==> config.mk <==
export PLATFORM = asap7
export DESIGN_NAME = freq_meter
export DESIGN_NICKNAME = d
export VERILOG_FILES = /design/src/rtl/freq_meter.sv
export SDC_FILE = /design/constraint.sdc
export NUM_CORES = 1
export LEC_CHECK = 0
export ABC_AREA = 0
export ABC_CLOCK_PERIOD_IN_PS = 2600
export BUFFER_PORTS_ARGS = -buffer_cell BUFx2_ASAP7_75t_R
export CELL_PAD_IN_SITES_DETAIL_PLACEMENT = 0
export CELL_PAD_IN_SITES_GLOBAL_PLACEMENT = 1
export CORE_ASPECT_RATIO = 1.1
export CORE_UTILIZATION = 25
export CORNER = TC
export CTS_CLUSTER_SIZE = 8
export DETAILED_ROUTE_END_ITERATION = 16
export GPL_TIMING_DRIVEN = 1
export PLACE_DENSITY_LB_ADDON = 0.1
export SLEW_MARGIN = 10
export SYNTH_ARGS = -nofsm -noshare
export SYNTH_HDL_FRONTEND = slang
export SYNTH_SLANG_ARGS = --single-unit
export TNS_END_PERCENT = 20
==> constraint.sdc <==
# times in ps, capacitances in fF
create_clock -name CLOCK -period 2600 [get_ports CLOCK]
set_input_delay 390 -clock CLOCK [delete_from_list [all_inputs] [get_ports CLOCK]]
set_output_delay 390 -clock CLOCK [all_outputs]
set_load 1 [all_outputs]
==> src/rtl/freq_meter.sv <==
// Equal-precision frequency meter: the gate opens and closes on input rising edges.
// Define FREQ_METER_AVG4_EN to report the rounded mean of the last four results.
module freq_meter #(
   parameter int unsigned CLK_HZ         = 209715200,
   parameter int unsigned GATE_CYCLES    = 20971520,
   parameter int unsigned TIMEOUT_CYCLES = 41943040
) (
   input  logic        CLOCK,
   input  logic        rst,
   input  logic        en,
   input  logic        sig_in,
   output logic [31:0] freq_hz,
   output logic        freq_valid,
   output logic        busy,
   output logic        no_signal
);

   localparam int unsigned W         = 32;
   localparam int unsigned DW        = 64;
   localparam int unsigned CW        = 6;
   localparam int unsigned GATE_LAST = GATE_CYCLES - 1;
   localparam int unsigned TMO_LAST  = TIMEOUT_CYCLES - 1;

   typedef enum logic [2:0] {IDLE, WAIT_OPEN, GATE, MUL, DIV, DONE, TMO} state_t;

   state_t          state_q, state_d;
   logic [2:0]      sync_q, sync_d;
   logic [W-1:0]    timer_q, timer_d;
   logic [W-1:0]    nref_q, nref_d, nsig_q, nsig_d;
   logic [W-1:0]    nref_lat_q, nref_lat_d, nsig_lat_q, nsig_lat_d;
   logic [DW-1:0]   dvd_q, dvd_d;
   logic [W-1:0]    rem_q, rem_d;
   logic [CW-1:0]   cnt_q, cnt_d;
   logic [W-1:0]    freq_hz_q, freq_hz_d;
   logic            freq_valid_q, freq_valid_d;
   logic            busy_q, busy_d;
   logic            no_signal_q, no_signal_d;
   logic            rise_c;
   logic [W:0]      rem_sh_c;
   logic [W-1:0]    quo_sat_c;
   logic [W-1:0]    result_c;

   function automatic logic [W-1:0] sat_inc(input logic [W-1:0] x);
      return (x == '1) ? x : x + W'(1);
   endfunction

   // sync_q[0..1] is the two-flop synchroniser, sync_q[2] the edge-detect delay
   assign sync_d    = {sync_q[1:0], sig_in};
   assign rise_c    = sync_q[1] & ~sync_q[2];
   assign quo_sat_c = (dvd_q[DW-1:W] != '0) ? '1 : dvd_q[W-1:0];

`ifdef FREQ_METER_AVG4_EN
   logic [2:0][W-1:0] hist_q, hist_d;
   logic [1:0]        hcnt_q, hcnt_d;
   logic [W+1:0]      sum_c;

   // Running mean over the current result and up to three previous ones
   always_comb begin
      hist_d = hist_q;
      hcnt_d = hcnt_q;
      sum_c  = (W+2)'(quo_sat_c) + (W+2)'(hist_q[0]) + (W+2)'(hist_q[1]) + (W+2)'(hist_q[2]);
      unique case (hcnt_q)
         2'd1:    result_c = W'((sum_c + (W+2)'(1)) >> 1);
         2'd2:    result_c = W'((sum_c + (W+2)'(1)) / (W+2)'(3));
         2'd3:    result_c = W'((sum_c + (W+2)'(2)) >> 2);
         default: result_c = quo_sat_c;
      endcase
      if (state_q == IDLE || state_q == TMO) begin
         hist_d = '0;
         hcnt_d = '0;
      end else if (state_q == DONE) begin
         hist_d = {hist_q[1:0], quo_sat_c};
         hcnt_d = (hcnt_q == 2'd3) ? 2'd3 : hcnt_q + 2'd1;
      end
   end

   always_ff @(posedge CLOCK or posedge rst) begin
      if (rst) begin
         hist_q <= '0;
         hcnt_q <= '0;
      end else begin
         hist_q <= hist_d;
         hcnt_q <= hcnt_d;
      end
   end
`else
   assign result_c = quo_sat_c;
`endif

   // Measurement sequencing, multiply and restoring divide
   always_comb begin
      state_d      = state_q;
      timer_d      = timer_q;
      nref_d       = nref_q;
      nsig_d       = nsig_q;
      nref_lat_d   = nref_lat_q;
      nsig_lat_d   = nsig_lat_q;
      dvd_d        = dvd_q;
      rem_d        = rem_q;
      cnt_d        = cnt_q;
      freq_hz_d    = freq_hz_q;
      no_signal_d  = no_signal_q;
      freq_valid_d = 1'b0;
      rem_sh_c     = {rem_q, dvd_q[DW-1]};
      unique case (state_q)
         IDLE: begin
            if (en) begin
               state_d = WAIT_OPEN;
               timer_d = '0;
            end
         end
         WAIT_OPEN: begin
            timer_d = sat_inc(timer_q);
            if (rise_c) begin
               nref_d  = '0;
               nsig_d  = '0;
               state_d = GATE;
            end else if (timer_q >= TMO_LAST) begin
               state_d = TMO;
            end
         end
         GATE: begin
            nref_d = sat_inc(nref_q);
            if (rise_c) nsig_d = sat_inc(nsig_q);
            if (rise_c && nref_q >= GATE_LAST) begin
               nref_lat_d = sat_inc(nref_q);
               nsig_lat_d = sat_inc(nsig_q);
               state_d    = MUL;
            end else if (nref_q >= TMO_LAST) begin
               state_d = TMO;
            end
         end
         MUL: begin
            dvd_d   = DW'(nsig_lat_q) * DW'(CLK_HZ) + DW'(nref_lat_q >> 1);
            rem_d   = '0;
            cnt_d   = '0;
            state_d = DIV;
         end
         DIV: begin
            if (rem_sh_c >= {1'b0, nref_lat_q}) begin
               rem_d = W'(rem_sh_c - {1'b0, nref_lat_q});
               dvd_d = {dvd_q[DW-2:0], 1'b1};
            end else begin
               rem_d = W'(rem_sh_c);
               dvd_d = {dvd_q[DW-2:0], 1'b0};
            end
            cnt_d = cnt_q + CW'(1);
            if (cnt_q == '1) state_d = DONE;
         end
         DONE: begin
            freq_hz_d    = result_c;
            no_signal_d  = 1'b0;
            freq_valid_d = 1'b1;
            timer_d      = '0;
            state_d      = en ? WAIT_OPEN : IDLE;
         end
         TMO: begin
            freq_hz_d    = '0;
            no_signal_d  = 1'b1;
            freq_valid_d = 1'b1;
            timer_d      = '0;
            state_d      = en ? WAIT_OPEN : IDLE;
         end
         default: state_d = IDLE;
      endcase
      if (!en && state_q != DONE && state_q != TMO) state_d = IDLE;
      busy_d = (state_d != IDLE);
   end

   always_ff @(posedge CLOCK or posedge rst) begin
      if (rst) begin
         state_q      <= IDLE;
         sync_q       <= '0;
         timer_q      <= '0;
         nref_q       <= '0;
         nsig_q       <= '0;
         nref_lat_q   <= '0;
         nsig_lat_q   <= '0;
         dvd_q        <= '0;
         rem_q        <= '0;
         cnt_q        <= '0;
         freq_hz_q    <= '0;
         freq_valid_q <= 1'b0;
         busy_q       <= 1'b0;
         no_signal_q  <= 1'b0;
      end else begin
         state_q      <= state_d;
         sync_q       <= sync_d;
         timer_q      <= timer_d;
         nref_q       <= nref_d;
         nsig_q       <= nsig_d;
         nref_lat_q   <= nref_lat_d;
         nsig_lat_q   <= nsig_lat_d;
         dvd_q        <= dvd_d;
         rem_q        <= rem_d;
         cnt_q        <= cnt_d;
         freq_hz_q    <= freq_hz_d;
         freq_valid_q <= freq_valid_d;
         busy_q       <= busy_d;
         no_signal_q  <= no_signal_d;
      end
   end

   assign freq_hz    = freq_hz_q;
   assign freq_valid = freq_valid_q;
   assign busy       = busy_q;
   assign no_signal  = no_signal_q;

endmodule

Yosys cells after proc, flatten, opt, wreduce, memory -nomap -nowiden
Cells that the tools add are included.

Bits in registers: 303. Bits in latches: 0. Memory bits (writable): 0. ROM bits: 0. Output and inout bits: 35. Word-level logic and storage cells: 86. Memories: 0.

Add/sub/neg operators: 6. Multiply operators: 1. Div/mod/pow operators: 0. Magnitude comparators: 4. Equality and inequality tests: 16. Shift operators: 0. Mux-type cells: 27. Bitwise operators: 2. Reductions and logical operators: 16.

Operator list (count): two-way mux 32 bit (8); one-hot mux 32 bit (2 select lines) (4); one-hot mux 64 bit (2 select lines) (1); adder 32 x 1 -> 32 bit (second input constant) (3); == test 32 bit (second input constant) (3); one-hot mux 32 bit (3 select lines) (1); greater-or-equal comparator 32 x 26 -> 1 bit (second input constant) (2); adder 60 x 31 -> 61 bit (1); multiplier 32 x 5 -> 37 bit (second input constant) (1); greater-or-equal comparator 33 x 32 -> 1 bit (1); greater-or-equal comparator 32 x 25 -> 1 bit (second input constant) (1); nonzero test 32 bit (1); subtractor 32 bit (1); two-way mux 3 bit (7); one-hot mux 3 bit (6 select lines) (1); one-hot mux 6 bit (2 select lines) (1); == test 3 bit (second input constant) (3); != test 2 bit (second input constant) (4); adder 6 x 1 -> 6 bit (second input constant) (1); == test 3 x 2 -> 1 bit (second input constant) (2); == test 6 bit (second input constant) (1); != test 3 bit (second input constant) (2); AND reduction 3 bit (2); nonzero test 2 bit (3); other kinds (11) (17).

Logic depth before layout (Yosys ltp)
Gate-level depths: netlist of run 1.

Depth in word-level cells: 7. Gate-level depth with buffers: 19. Depth with buffers taken out: 18.

Least setup slack after synthesis of run 1
Ideal clock, no wire load.

Kind: input-to-reg. Start: input port en. End: register timer_q[27]. Library setup time: 20.8 ps. Arrival: 764.9 ps. Data required time: 2579.2 ps. Setup slack: 1814.3 ps. Stages: 12. Buffers on the path: 0. Path through: NAND2x1 AO21x1 AO21x1 OR5x1 OR2x2 OR3x1 OR3x1 OR3x1 OR2x2 OR3x1 NAND2x1 AND3x1.

Word-level cells in the longest chain between the ends: 2.

Ends and longest elaborated chain: start: declaration (line 10) `input logic en,`; != test 2 bit (no line); AND reduction 3 bit (no line); end signal: assignment (line 189) `timer_q <= timer_d;`; end: declaration (line 28) `logic [W-1:0] timer_q, timer_d;`.

Every way passes these cells. A chain may end at the register's enable or synchronous reset.

Worst setup path after layout of run 1
Start: register dvd_q[63]. End: register rem_q[28].

Word-level cells in the longest chain between the ends: 3. Elaborated cells between the ends (all ways): 4. Those cells by class: add/sub: 1; order compare: 1; mux: 2.

Ends and longest elaborated chain: start: declaration (line 31) `logic [DW-1:0] dvd_q, dvd_d;`; start signal: assignment (line 194) `dvd_q <= dvd_d;`; subtractor 32 bit / greater-or-equal comparator 33 x 32 -> 1 bit (equally long branches) (line 141, 140); two-way mux 32 bit (*) (line 140) `if (rem_sh_c >= {1'b0, nref_lat_q}) begin`; one-hot mux 32 bit (2 select lines) (*) (line 105) `unique case (state_q)`; end signal: assignment (line 195) `rem_q <= rem_d;`; end: declaration (line 32) `logic [W-1:0] rem_q, rem_d;`.

Mark *: on every way between the ends. The rest lies on a longest branch, timed or not.

==> results of run 1 <==
## critical path: cells and delay by family (launching register included)
family,cells,cell delay [ps]
adders and majority gates,2,66
buffers and inverters,3,173
DFF,1,83
AOI/OAI and AO/OA,10,330
and+or+nand+nor,3,98
## cell usage after synthesis, types with 7 or more instances
cell,number
OAI22x1,59
FAx1,7
NOR2x1,62
DFFASRHQNx1,303
BUFx2,107
INVx2,7
OA22x2,29
OR5x1,14
AO221x1,17
NAND2x1,149
XOR2x2,76
OR4x1,29
OR3x1,140
AO22x1,22
BUFx3,13
AOI21x1,91
OR2x2,81
BUFx6f,13
OAI21x1,122
INVx1,188
AO32x1,42
NAND3x1,57
OA31x2,19
OA211x2,41
AND3x1,99
AND4x1,36
XNOR2x2,113
AOI22x1,25
OA21x2,82
AO31x2,10
MAJx2,44
AOI211x1,13
AO211x2,25
AND2x2,135
AO21x1,260
AND5x1,10
BUFx4f,7
## path summary, 6_finish.rpt
path,end,depth (start not counted),slack (ps),startpoint
worst max register to register,rem_q[28],18,1831,dvd_q[63]
min in group asynchronous,timer_q[4],2,313,rst
worst max-delay path,rem_q[28],18,1831,dvd_q[63]
worst min register to register,sync_q[1],1,48,sync_q[0]
worst min-delay path,sync_q[1],1,48,sync_q[0]
max in group asynchronous,rem_q[2],4,2013,rst
## final cells by class
type                       instances  area, sq um
clock buffer                      44        13.14
tie                              303        13.25
timing repair buffer              56        4.520
tap                              368        10.73
sequential                       303        114.9
fill                            6488         1044
inverter                         198        8.894
clock inverter                     3        1.429
multi-input combinational       1966        224.8
## through the flow
stage / power, mW / util, %
floorplan: 0.1135 / -
global placement: 0.1178 / 26.26
detailed placement: 0.1180 / 26.26
CTS: 0.2972 / 27.27
global route: 0.3052 / 27.27
finish: 0.2924 / 27.27
## power by group
part           switching (mW)  internal [mW]
sequential            0.00444         0.0843
clock                  0.0675          0.109
combinational          0.0182        0.00897
total                  0.0901          0.202
## registers in the layout, indices dropped and copies added (netlist names)
register and count:
no_signal 1, cnt_q 6, sync_q 3, nsig_lat_q 32, state_q 3, freq_hz 32
busy 1, freq_valid 1, nref_q 32, nsig_q 32, rem_q 32, timer_q 32
dvd_q 64, nref_lat_q 32
## per-layer routing
metal | vias to the layer above | global-route usage [%] | wire length [microns]
M4 | 86 | 1.146 | 404
M7 | - | 0 | 0
M1 | 9531 | - | -
M5 | 0 | 0.9899 | 149
M2 | 15128 | 17.87 | 4354
M6 | 0 | 0 | 0
M3 | 780 | 12.62 | 4188
## kinds of logic (layout without fill, tap and decap cells)
| logic type | after synthesis | after routing | synth area share, % |
|---|---|---|---|
| flops | 303 | 303 | 31.85 |
| fa+ha+maj | 54 | 54 | 2.119 |
| compound gates | 874 | 874 | 29.07 |
| xor+xnor | 195 | 195 | 8.697 |
| other cells | 1 | 303 | 0.01213 |
| buf+inv | 340 | 301 | 5.806 |
| simple gates | 843 | 843 | 22.44 |
==> results by group, run 1 <==
Run status
  – Status: finished, final reports clean

Floorplanning
  – Initial Utilization: between 20% and 30%
  – Row count: about 150
  – Total die area: between 1500 and 2000 sq um
  – IO Count: 39
  – Core Area: 1436 sq um
  – Die Y: about 42 microns
  – Die width: ~38 microns

CTS
  – Clock transition at path regs: about 11 ps
  – Clk sinks: 303
  – Post-cts hold buffer count: 0
  – CTS Buffer Depth: 3
  – # H-tree levels: 2
  – CTS Buf Count: 43
  – Post-cts gate resize count: 0
  – CTS tree: done
  – Skew-Pair Late Insertion Delay: 104 ps
  – CTS root buffer: BUFx8
  – # Post-CTS Setup Buffers: 0

Place
  – I/O Buffers: 38
  – RePlAce Congestion: around 0.55
  – Placed cells: approximately 3200
  – Post-DP HPWL: ~6600 microns
  – Cell Area, Placed: 377.0 sq um
  – Place WS: about 1800 ps

Critical path
  – CP startpoint kind: flip-flop
  – Most used cell, CP: OA21x2
  – Crit-path cells: AND2x2 -> FAx1 -> INVx1 -> FAx1 -> OR2x2 -> AO221x1 -> AOI221x1 -> OAI21x1 -> AO21x1 -> AOI21x1 -> OA21x2 -> OA21x2 -> OA21x2 -> OAI21x1 -> BUFx3 -> INVx1 -> AO32x1 -> OR3x1
  – Slowest stage cell on the critical path: BUFx3
  – Worst Path Arrival: about 860 ps
  – Slowest stage delay, CP: ~84 ps
  – Worst Path Max Fanout: 41
  – Crit Path Category: flip-flop to flip-flop
  – CP required: about 2700 ps
  – Crit end category: flip-flop

Timing
  – Max Freq: roughly 1300 MHz
  – Max-slew headroom: about 31%
  – Fin. Hold Viols: 0
  – Pins Over Slew Limit: 0
  – Worst-margin pin slew: 222.1 ps
  – Setup violators final: 0
  – Setup Skew: 13.07 ps
  – Fin Setup TNS: 0 ps
  – Tmin final: between 700 and 800 ps
  – Worst hold margin: a little under 50 ps
  – Final worst slack: around 1800 ps
  – Final Cycle Share: 29.56%
  – RSZ-0062 raised after global routing: no

Synth
  – Ys Warns: 1
  – Cells after Synth: 2610
  – Synth Register Bits: 303
  – Ys async rst share: 100.0%
  – Syn Area/Cell: 0.1382 sq um
  – Post-Syn Area: ~360 sq um
  – Synth unique cells: 62
  – Register area share after synthesis: about a third
  – Prevailing post-synth register cell: DFFASRHQNx1
  – Top-area cell type share of the netlist area: approximately a third
  – Cell taking the most area after synthesis: DFFASRHQNx1
  – Top post-synthesis cells by area: DFFASRHQNx1 32%, AO21x1 6.3%, XNOR2x2 5.0%

Routing
  – Iter 0 DRT Violations: just over 600
  – Antenna viol nets, final: 0
  – Vias/cell: between 7 and 8
  – Avg WL per Cell: roughly 2.8 microns
  – Pre-antenna DRT Iters: 6
  – Via Count: 25525
  – DRC Markers: 0
  – Drt total wl: roughly 9100 microns

Cells and area
  – Finished Layout Cells: ~3200
  – Share of layout cells above drive strength 1: between 20% and 30%
  – Commonest cells after routing, fill and taps aside: 303 x DFFASRHQNx1, 303 x TIEHIx1, 260 x AO21x1
  – Syn-to-layout area delta: 8.592%
  – Post-route cell area: ~390 sq um
  – N_diodes: 0
  – Final #Nets: just under 3000

Power and ir drop
  – LEAKAGE: about 350 nW
  – Max rail drop VDD: roughly 540 uV
  – PD cells: between 700 and 800 nW/um^2

Global routing
  – GRT overflow: 0
  – Global-route wire length before repair: around 14000 microns
  – Largest net degree at the start of global routing: 95
  – GR Util All Layers: around 6.7%
  – Number of global-route vias before repair: around 23000

Min path
  – Hold Crit Class: flip-flop to flip-flop

Job
  – Max Cap Viol: 0
(Power assumes the default switching activity.)
==> inputs of run 2 (changes only) <==
ABC_CLOCK_PERIOD_IN_PS = 700   (was 2600)
clock period = 700 ps   (was 2600 ps; I/O delays follow)
==> results by group, run 2 (synthesized netlist as in run 1, its figures left out) <==
Global routing
  – GR Util M4: 1.283% (was 1.146%)
  – GR Util All Layers: 6.775% (was 6.687%)
  – M3 GRT Util: 12.51% (was 12.62%)
  – GRT overflow: 0 (unchanged)
  – Largest net degree at the start of global routing: 85 (was 95)
  – M2 Usage GRT: 18.42% (was 17.87%)
  – Number of global-route vias before repair: 23086 (was 22975)
  – Busiest grt layer: M2 (unchanged)
  – Global-route wire length before repair: 13830 microns (was 13650 microns)

Timing
  – Setup Skew: 13.31 ps (was 13.07 ps)
  – Worst-margin pin slew: 264.6 ps (was 222.1 ps)
  – Pins Over Slew Limit: 0 (unchanged)
  – RSZ-0062 raised after global routing: no (unchanged)
  – Final worst slack: 32.56 ps (was 1831 ps)
  – Final Cycle Share: 95.35% (was 29.56%)
  – Max-slew headroom: 17.31% (was 30.59%)
  – Fin. Hold Viols: 0 (unchanged)
  – Max Freq: 1498 MHz (was 1301 MHz)
  – Fin Setup TNS: 0 ps (unchanged)
  – Tmin final: 667.4 ps (was 768.7 ps)
  – Setup violators final: 0 (unchanged)

Routing
  – Antenna viol nets, final: 0 (unchanged)
  – Pre-antenna DRT Iters: 4 (was 6)
  – Vias/cell: 7.931 (was 7.876)
  – Drt total wl: 9244 microns (was 9096 microns)
  – Iter 0 DRT Violations: 475 (was 621)
  – Via Count: 26039 (was 25525)
  – Avg WL per Cell: 2.816 microns (was 2.807 microns)
  – DRC Markers: 0 (unchanged)

Place
  – Place WS: 41.62 ps (was 1756 ps)
  – RePlAce Congestion: 0.5546 (was 0.5463)
  – I/O Buffers: 38 (unchanged)
  – Post-DP HPWL: 6755 microns (was 6582 microns)
  – Placed cells: 3235 (was 3194)

Critical path
  – Crit Path Category: flip-flop to flip-flop (unchanged)
  – Crit end category: flip-flop (unchanged)
  – Most used cell, CP: AND4x1 (was OA21x2)
  – CP startpoint kind: flip-flop (unchanged)
  – CP required: 777 ps (was 2694 ps)
  – Slowest stage cell on the critical path: DFFASRHQNx1 (was BUFx3)
  – Worst Path Max Fanout: 8 (was 41)
  – Reg-to-reg startpoint: nsig_lat_q[0] (was dvd_q[63])
  – Crit path from: nsig_lat_q[0] (was dvd_q[63])
  – Worst Path Arrival: 745 ps (was 863 ps)
  – Slowest stage delay, CP: 87 ps (was 84 ps)
  – Crit-path cells: INVx2 -> AND2x2 -> OA21x2 -> FAx1 -> XNOR2x2 -> XNOR2x2 -> MAJx2 -> FAx1 -> INVx1 -> AND2x2 -> AND4x1 -> AND3x2 -> AND4x2 -> AND4x1 -> AND4x1 -> OR3x2 (was AND2x2 -> FAx1 -> INVx1 -> FAx1 -> OR2x2 -> AO221x1 -> AOI221x1 -> OAI21x1 -> AO21x1 -> AOI21x1 -> OA21x2 -> OA21x2 -> OA21x2 -> OAI21x1 -> BUFx3 -> INVx1 -> AO32x1 -> OR3x1)

CTS
  – Post-cts gate resize count: 0 (unchanged)
  – Post-cts hold buffer count: 1 (was 0)
  – # H-tree levels: 2 (unchanged)
  – CTS Buf Count: 43 (unchanged)
  – Clk sinks: 303 (unchanged)
  – Skew-Pair Late Insertion Delay: 106 ps (was 104 ps)
  – Clock transition at path regs: 12 ps (was 11 ps)
  – CTS Buffer Depth: 3 (unchanged)
  – CTS root buffer: BUFx8 (unchanged)
  – CTS tree: done (unchanged)
  – # Post-CTS Setup Buffers: 0 (unchanged)

Min path
  – Hold Crit Start: sig_in (was sync_q[0])
  – Hold Crit Class: input pin to flip-flop (was flip-flop to flip-flop)

Cells and area
  – Area occupied by multi-input gates: 224.8 sq um (unchanged)
  – Final #Nets: 2924 (was 2882)
  – Final Util: 27.54% (was 27.27%)
  – Largest register FFs: 64 (unchanged)
  – Register area: 114.9 sq um (unchanged)
  – Finished Layout Cells: 3283 (was 3241)
  – Reg with most FFs: dvd_q (unchanged)
  – Syn-to-layout area delta: 9.671% (was 8.592%)
  – # fillers: 6535 (was 6488)
  – Commonest cells after routing, fill and taps aside: 303 x DFFASRHQNx1, 303 x TIEHIx1, 260 x AO21x1 (unchanged)
  – N_diodes: 0 (unchanged)
  – Share of layout cells above drive strength 1: 29.23% (was 28.19%)

Floorplanning
  – IO Count: 39 (unchanged)
  – Row count: 147 (unchanged)
  – Initial Utilization: 25.11% (unchanged)
  – Total die area: 1598 sq um (unchanged)
  – Core Area: 1436 sq um (unchanged)
  – Die Y: 41.83 microns (unchanged)
  – Die width: 38.21 microns (unchanged)

Power and ir drop
  – LEAKAGE: 361.9 nW (was 352.8 nW)
  – PD cells: 2753 nW/um^2 (was 746.8 nW/um^2)
  – Max rail drop VDD: 1861 uV (was 536.0 uV)

Job
  – Max Cap Viol: 0 (unchanged)

Run status
  – Status: finished, final reports clean (unchanged)
==> run 2: report_power, final <==
group / total [mW] / switching, mW / internal [mW] / leakage [nW]
combinational: 0.104 / 0.0697 / 0.0339 / 297
sequential: 0.328 / 0.0154 / 0.313 / 43.0
clock: 0.657 / 0.252 / 0.404 / 22.1
total: 1.09 / 0.337 / 0.751 / 362
==> run 2: worst paths after layout <==
kind                                  end  slack [ps]  depth (start not counted)
max                             dvd_q[56]          33                         16
min                             sync_q[0]          19                          2
max reg2reg                     dvd_q[56]          33                         16
min reg2reg                     sync_q[1]          47                          1
max in group asynchronous  nsig_lat_q[29]         474                          3
min in group asynchronous      nref_q[13]          24                          2
==> run 2: metrics by stage <==
stage                     hold slack, ps  instance area (sq um)  power [mW]
after floorplan                    46.63                  373.8      0.4204
after global placement             47.87                  380.8      0.4384
after detailed placement           47.69                  380.8      0.4391
after CTS                          7.829                  395.5       1.106
after global routing               9.206                  395.5       1.135
final                              18.65                  395.5       1.089
==> run 2: cell type report <==
cell class	count	area share, %
clock buffer	44	3.322
clock inverter	3	0.3613
inverter	198	2.264
multi-input combinational	1966	56.83
sequential	303	29.04
tap	368	2.713
tie	303	3.351
timing repair buffer	98	2.112
==> run 2: worst max-delay path: cells and delay by family, from the launching register on <==
kind	cells	cell delay, ps
adders and majority gates	3	87
buffers and inverters	2	47
and+or+nand+nor	8	310
AOI/OAI and AO/OA	1	26
DFF	1	87
xor gates and xnor gates	2	79
==> run 2: per-layer routing <==
| layer | wire length [microns] | vias up | share of wire, % |
|---|---|---|---|
| M5 | 132 | 0 | 1.4 |
| M3 | 4177 | 901 | 45 |
| M7 | 0 | - | 0 |
| M2 | 4464 | 15447 | 48 |
| M1 | - | 9613 | - |
| M4 | 469 | 78 | 5.1 |
| M6 | 0 | 0 | 0 |
==> inputs of run 3 (changes only) <==
PLACE_DENSITY = 0.55   (was not set)
PLACE_DENSITY_LB_ADDON = not set   (was 0.1)
SKIP_CTS_REPAIR_TIMING = 1   (was not set)
==> results by group, run 3 (synthesized netlist as in run 1, its figures left out) <==
Timing
  – Worst-margin pin slew: 240.3 ps (was 264.6 ps)
  – RSZ-0062 raised after global routing: no (unchanged)
  – Fin Setup TNS: 0 ps (unchanged)
  – Setup violators final: 0 (unchanged)
  – Max Freq: 1533 MHz (was 1498 MHz)
  – Fin. Hold Viols: 0 (unchanged)
  – Setup Skew: 16.83 ps (was 13.31 ps)
  – Worst hold margin: 21.50 ps (was 18.65 ps)
  – Final Cycle Share: 93.21% (was 95.35%)
  – Tmin final: 652.5 ps (was 667.4 ps)
  – Max-slew headroom: 24.90% (was 17.31%)
  – Pins Over Slew Limit: 0 (unchanged)

Routing
  – Antenna viol nets, final: 0 (unchanged)
  – Via Count: 25311 (was 26039)
  – Pre-antenna DRT Iters: 4 (unchanged)
  – Drt total wl: 8301 microns (was 9244 microns)
  – Vias/cell: 7.707 (was 7.931)
  – Iter 0 DRT Violations: 594 (was 475)
  – Avg WL per Cell: 2.528 microns (was 2.816 microns)
  – DRC Markers: 0 (unchanged)

Floorplanning
  – Row count: 147 (unchanged)
  – Core Area: 1436 sq um (unchanged)
  – Die width: 38.21 microns (unchanged)
  – Initial Utilization: 25.11% (unchanged)
  – Total die area: 1598 sq um (unchanged)
  – Die Y: 41.83 microns (unchanged)
  – IO Count: 39 (unchanged)

Cells and area
  – N_diodes: 0 (unchanged)
  – Finished Layout Cells: 3284 (was 3283)
  – Post-route cell area: 395.4 sq um (was 395.5 sq um)
  – Final #Nets: 2925 (was 2924)
  – Reg with most FFs: dvd_q (unchanged)
  – Largest register FFs: 64 (unchanged)
  – Commonest cells after routing, fill and taps aside: 303 x DFFASRHQNx1, 303 x TIEHIx1, 260 x AO21x1 (unchanged)
  – Share of layout cells above drive strength 1: 29.25% (was 29.23%)
  – Syn-to-layout area delta: 9.647% (was 9.671%)

Critical path
  – Crit Path Category: flip-flop to flip-flop (unchanged)
  – Worst Path Max Fanout: 39 (was 8)
  – Crit-path cells: INVx1 -> AND2x2 -> FAx1 -> INVx1 -> FAx1 -> OR2x2 -> AO221x1 -> AOI221x1 -> OAI21x1 -> AO21x1 -> AOI21x1 -> OA21x2 -> OA21x2 -> OA21x2 -> OAI21x1 -> BUFx6f -> AND2x2 -> XNOR2x2 -> AO32x1 (was INVx2 -> AND2x2 -> OA21x2 -> FAx1 -> XNOR2x2 -> XNOR2x2 -> MAJx2 -> FAx1 -> INVx1 -> AND2x2 -> AND4x1 -> AND3x2 -> AND4x2 -> AND4x1 -> AND4x1 -> OR3x2)
  – CP startpoint kind: flip-flop (unchanged)
  – Slowest stage delay, CP: 70 ps (was 87 ps)
  – Most used cell, CP: OA21x2 (was AND4x1)
  – CP required: 787 ps (was 777 ps)
  – Slowest stage cell on the critical path: DFFASRHQNx1 (unchanged)
  – Crit end category: flip-flop (unchanged)
  – Worst Path Arrival: 739 ps (was 745 ps)

CTS
  – # H-tree levels: 2 (unchanged)
  – CTS Buffer Depth: 3 (unchanged)
  – Clock transition at path regs: 11 ps (was 12 ps)
  – CTS Buf Count: 43 (unchanged)
  – Skew-Pair Late Insertion Delay: 106 ps (about the same)
  – CTS root buffer: BUFx8 (unchanged)
  – Clk sinks: 303 (unchanged)
  – CTS tree: done (unchanged)

Power and ir drop
  – PD cells: 2731 nW/um^2 (was 2753 nW/um^2)
  – Max rail drop VDD: 1795 uV (was 1861 uV)
  – LEAKAGE: 361.6 nW (was 361.9 nW)

Place
  – Post-DP HPWL: 6128 microns (was 6755 microns)
  – Cell Area, Placed: 380.8 sq um (about the same)
  – RePlAce Congestion: 0.5571 (was 0.5546)
  – I/O Buffers: 38 (unchanged)
  – Placed cells: 3236 (was 3235)

Global routing
  – GR Util All Layers: 6.089% (was 6.775%)
  – GRT overflow: 0 (unchanged)
  – Global-route wire length before repair: 12720 microns (was 13830 microns)
  – Largest net degree at the start of global routing: 74 (was 85)
  – Number of global-route vias before repair: 22478 (was 23086)

Min path
  – Hold Crit Class: input pin to asynchronous set/reset pin (was input pin to flip-flop)

Run status
  – Status: finished, final reports clean (unchanged)

Job
  – Max Cap Viol: 0 (unchanged)
## run 3: cell count changes in the layout (fill, tap and decap cells not counted)
cell,delta
BUFx3,+4
BUFx6f,-3
## run 3: metal layers
layer / GRT usage [%] / vias up / routed length [microns]
M1: - / 9614 / -
M4: 0.9729 / 95 / 391
M2: 16.10 / 14847 / 3902
M7: 0 / - / 0
M3: 11.68 / 755 / 3877
M5: 0.9183 / 0 / 130
M6: 0 / 0 / 0
## run 3: metrics by stage
stage / setup WS [ps] / power (mW) / utilization [%]
after floorplan: 59.32 / 0.4204 / -
after global placement: 48.28 / 0.4364 / 26.52
after detailed placement: 49.74 / 0.4366 / 26.52
after CTS: 45.69 / 1.095 / 27.53
after global routing: 21.16 / 1.124 / 27.53
final: 47.50 / 1.080 / 27.53
## run 3: layout make-up
class,count,area [sq um]
fillers,6578,1041
multi-input cells,1966,224.8
flip-flops and latches,303,114.9
tie cells,303,13.25
clock buffers,44,13.14
well taps,368,10.73
inverters,198,8.952
repair buffers,99,8.267
clock inverters,3,1.429
## run 3: power by group
group          total [mW]  switching (mW)  internal, mW  leakage, nW
Combinational       0.102          0.0684        0.0337          297
Sequential          0.328          0.0146         0.313         43.0
Clock               0.650           0.246         0.404         22.1
Total                1.08           0.329         0.750          362
## run 3: final timing paths
kind	slack [ps]	end	from	cells after the start
min in group CLOCK	22	sync_q[0]	sig_in	2
hold reg to reg	47	sync_q[1]	sync_q[0]	1
setup / recovery	47	rem_q[18]	nref_lat_q[0]	19
setup reg to reg	47	rem_q[18]	nref_lat_q[0]	19
max in group asynchronous	508	rem_q[7]	rst	3
hold / removal	21	timer_q[13]	rst	2
## run 3: critical path, delay by kind of cell (launching register included)
kind,cells,cell delay [ps]
xor gates and xnor gates,1,34
DFF,1,70
and+or+nand+nor,3,87
buffers and inverters,3,80
adders and majority gates,2,67
AOI/OAI and AO/OA,10,282
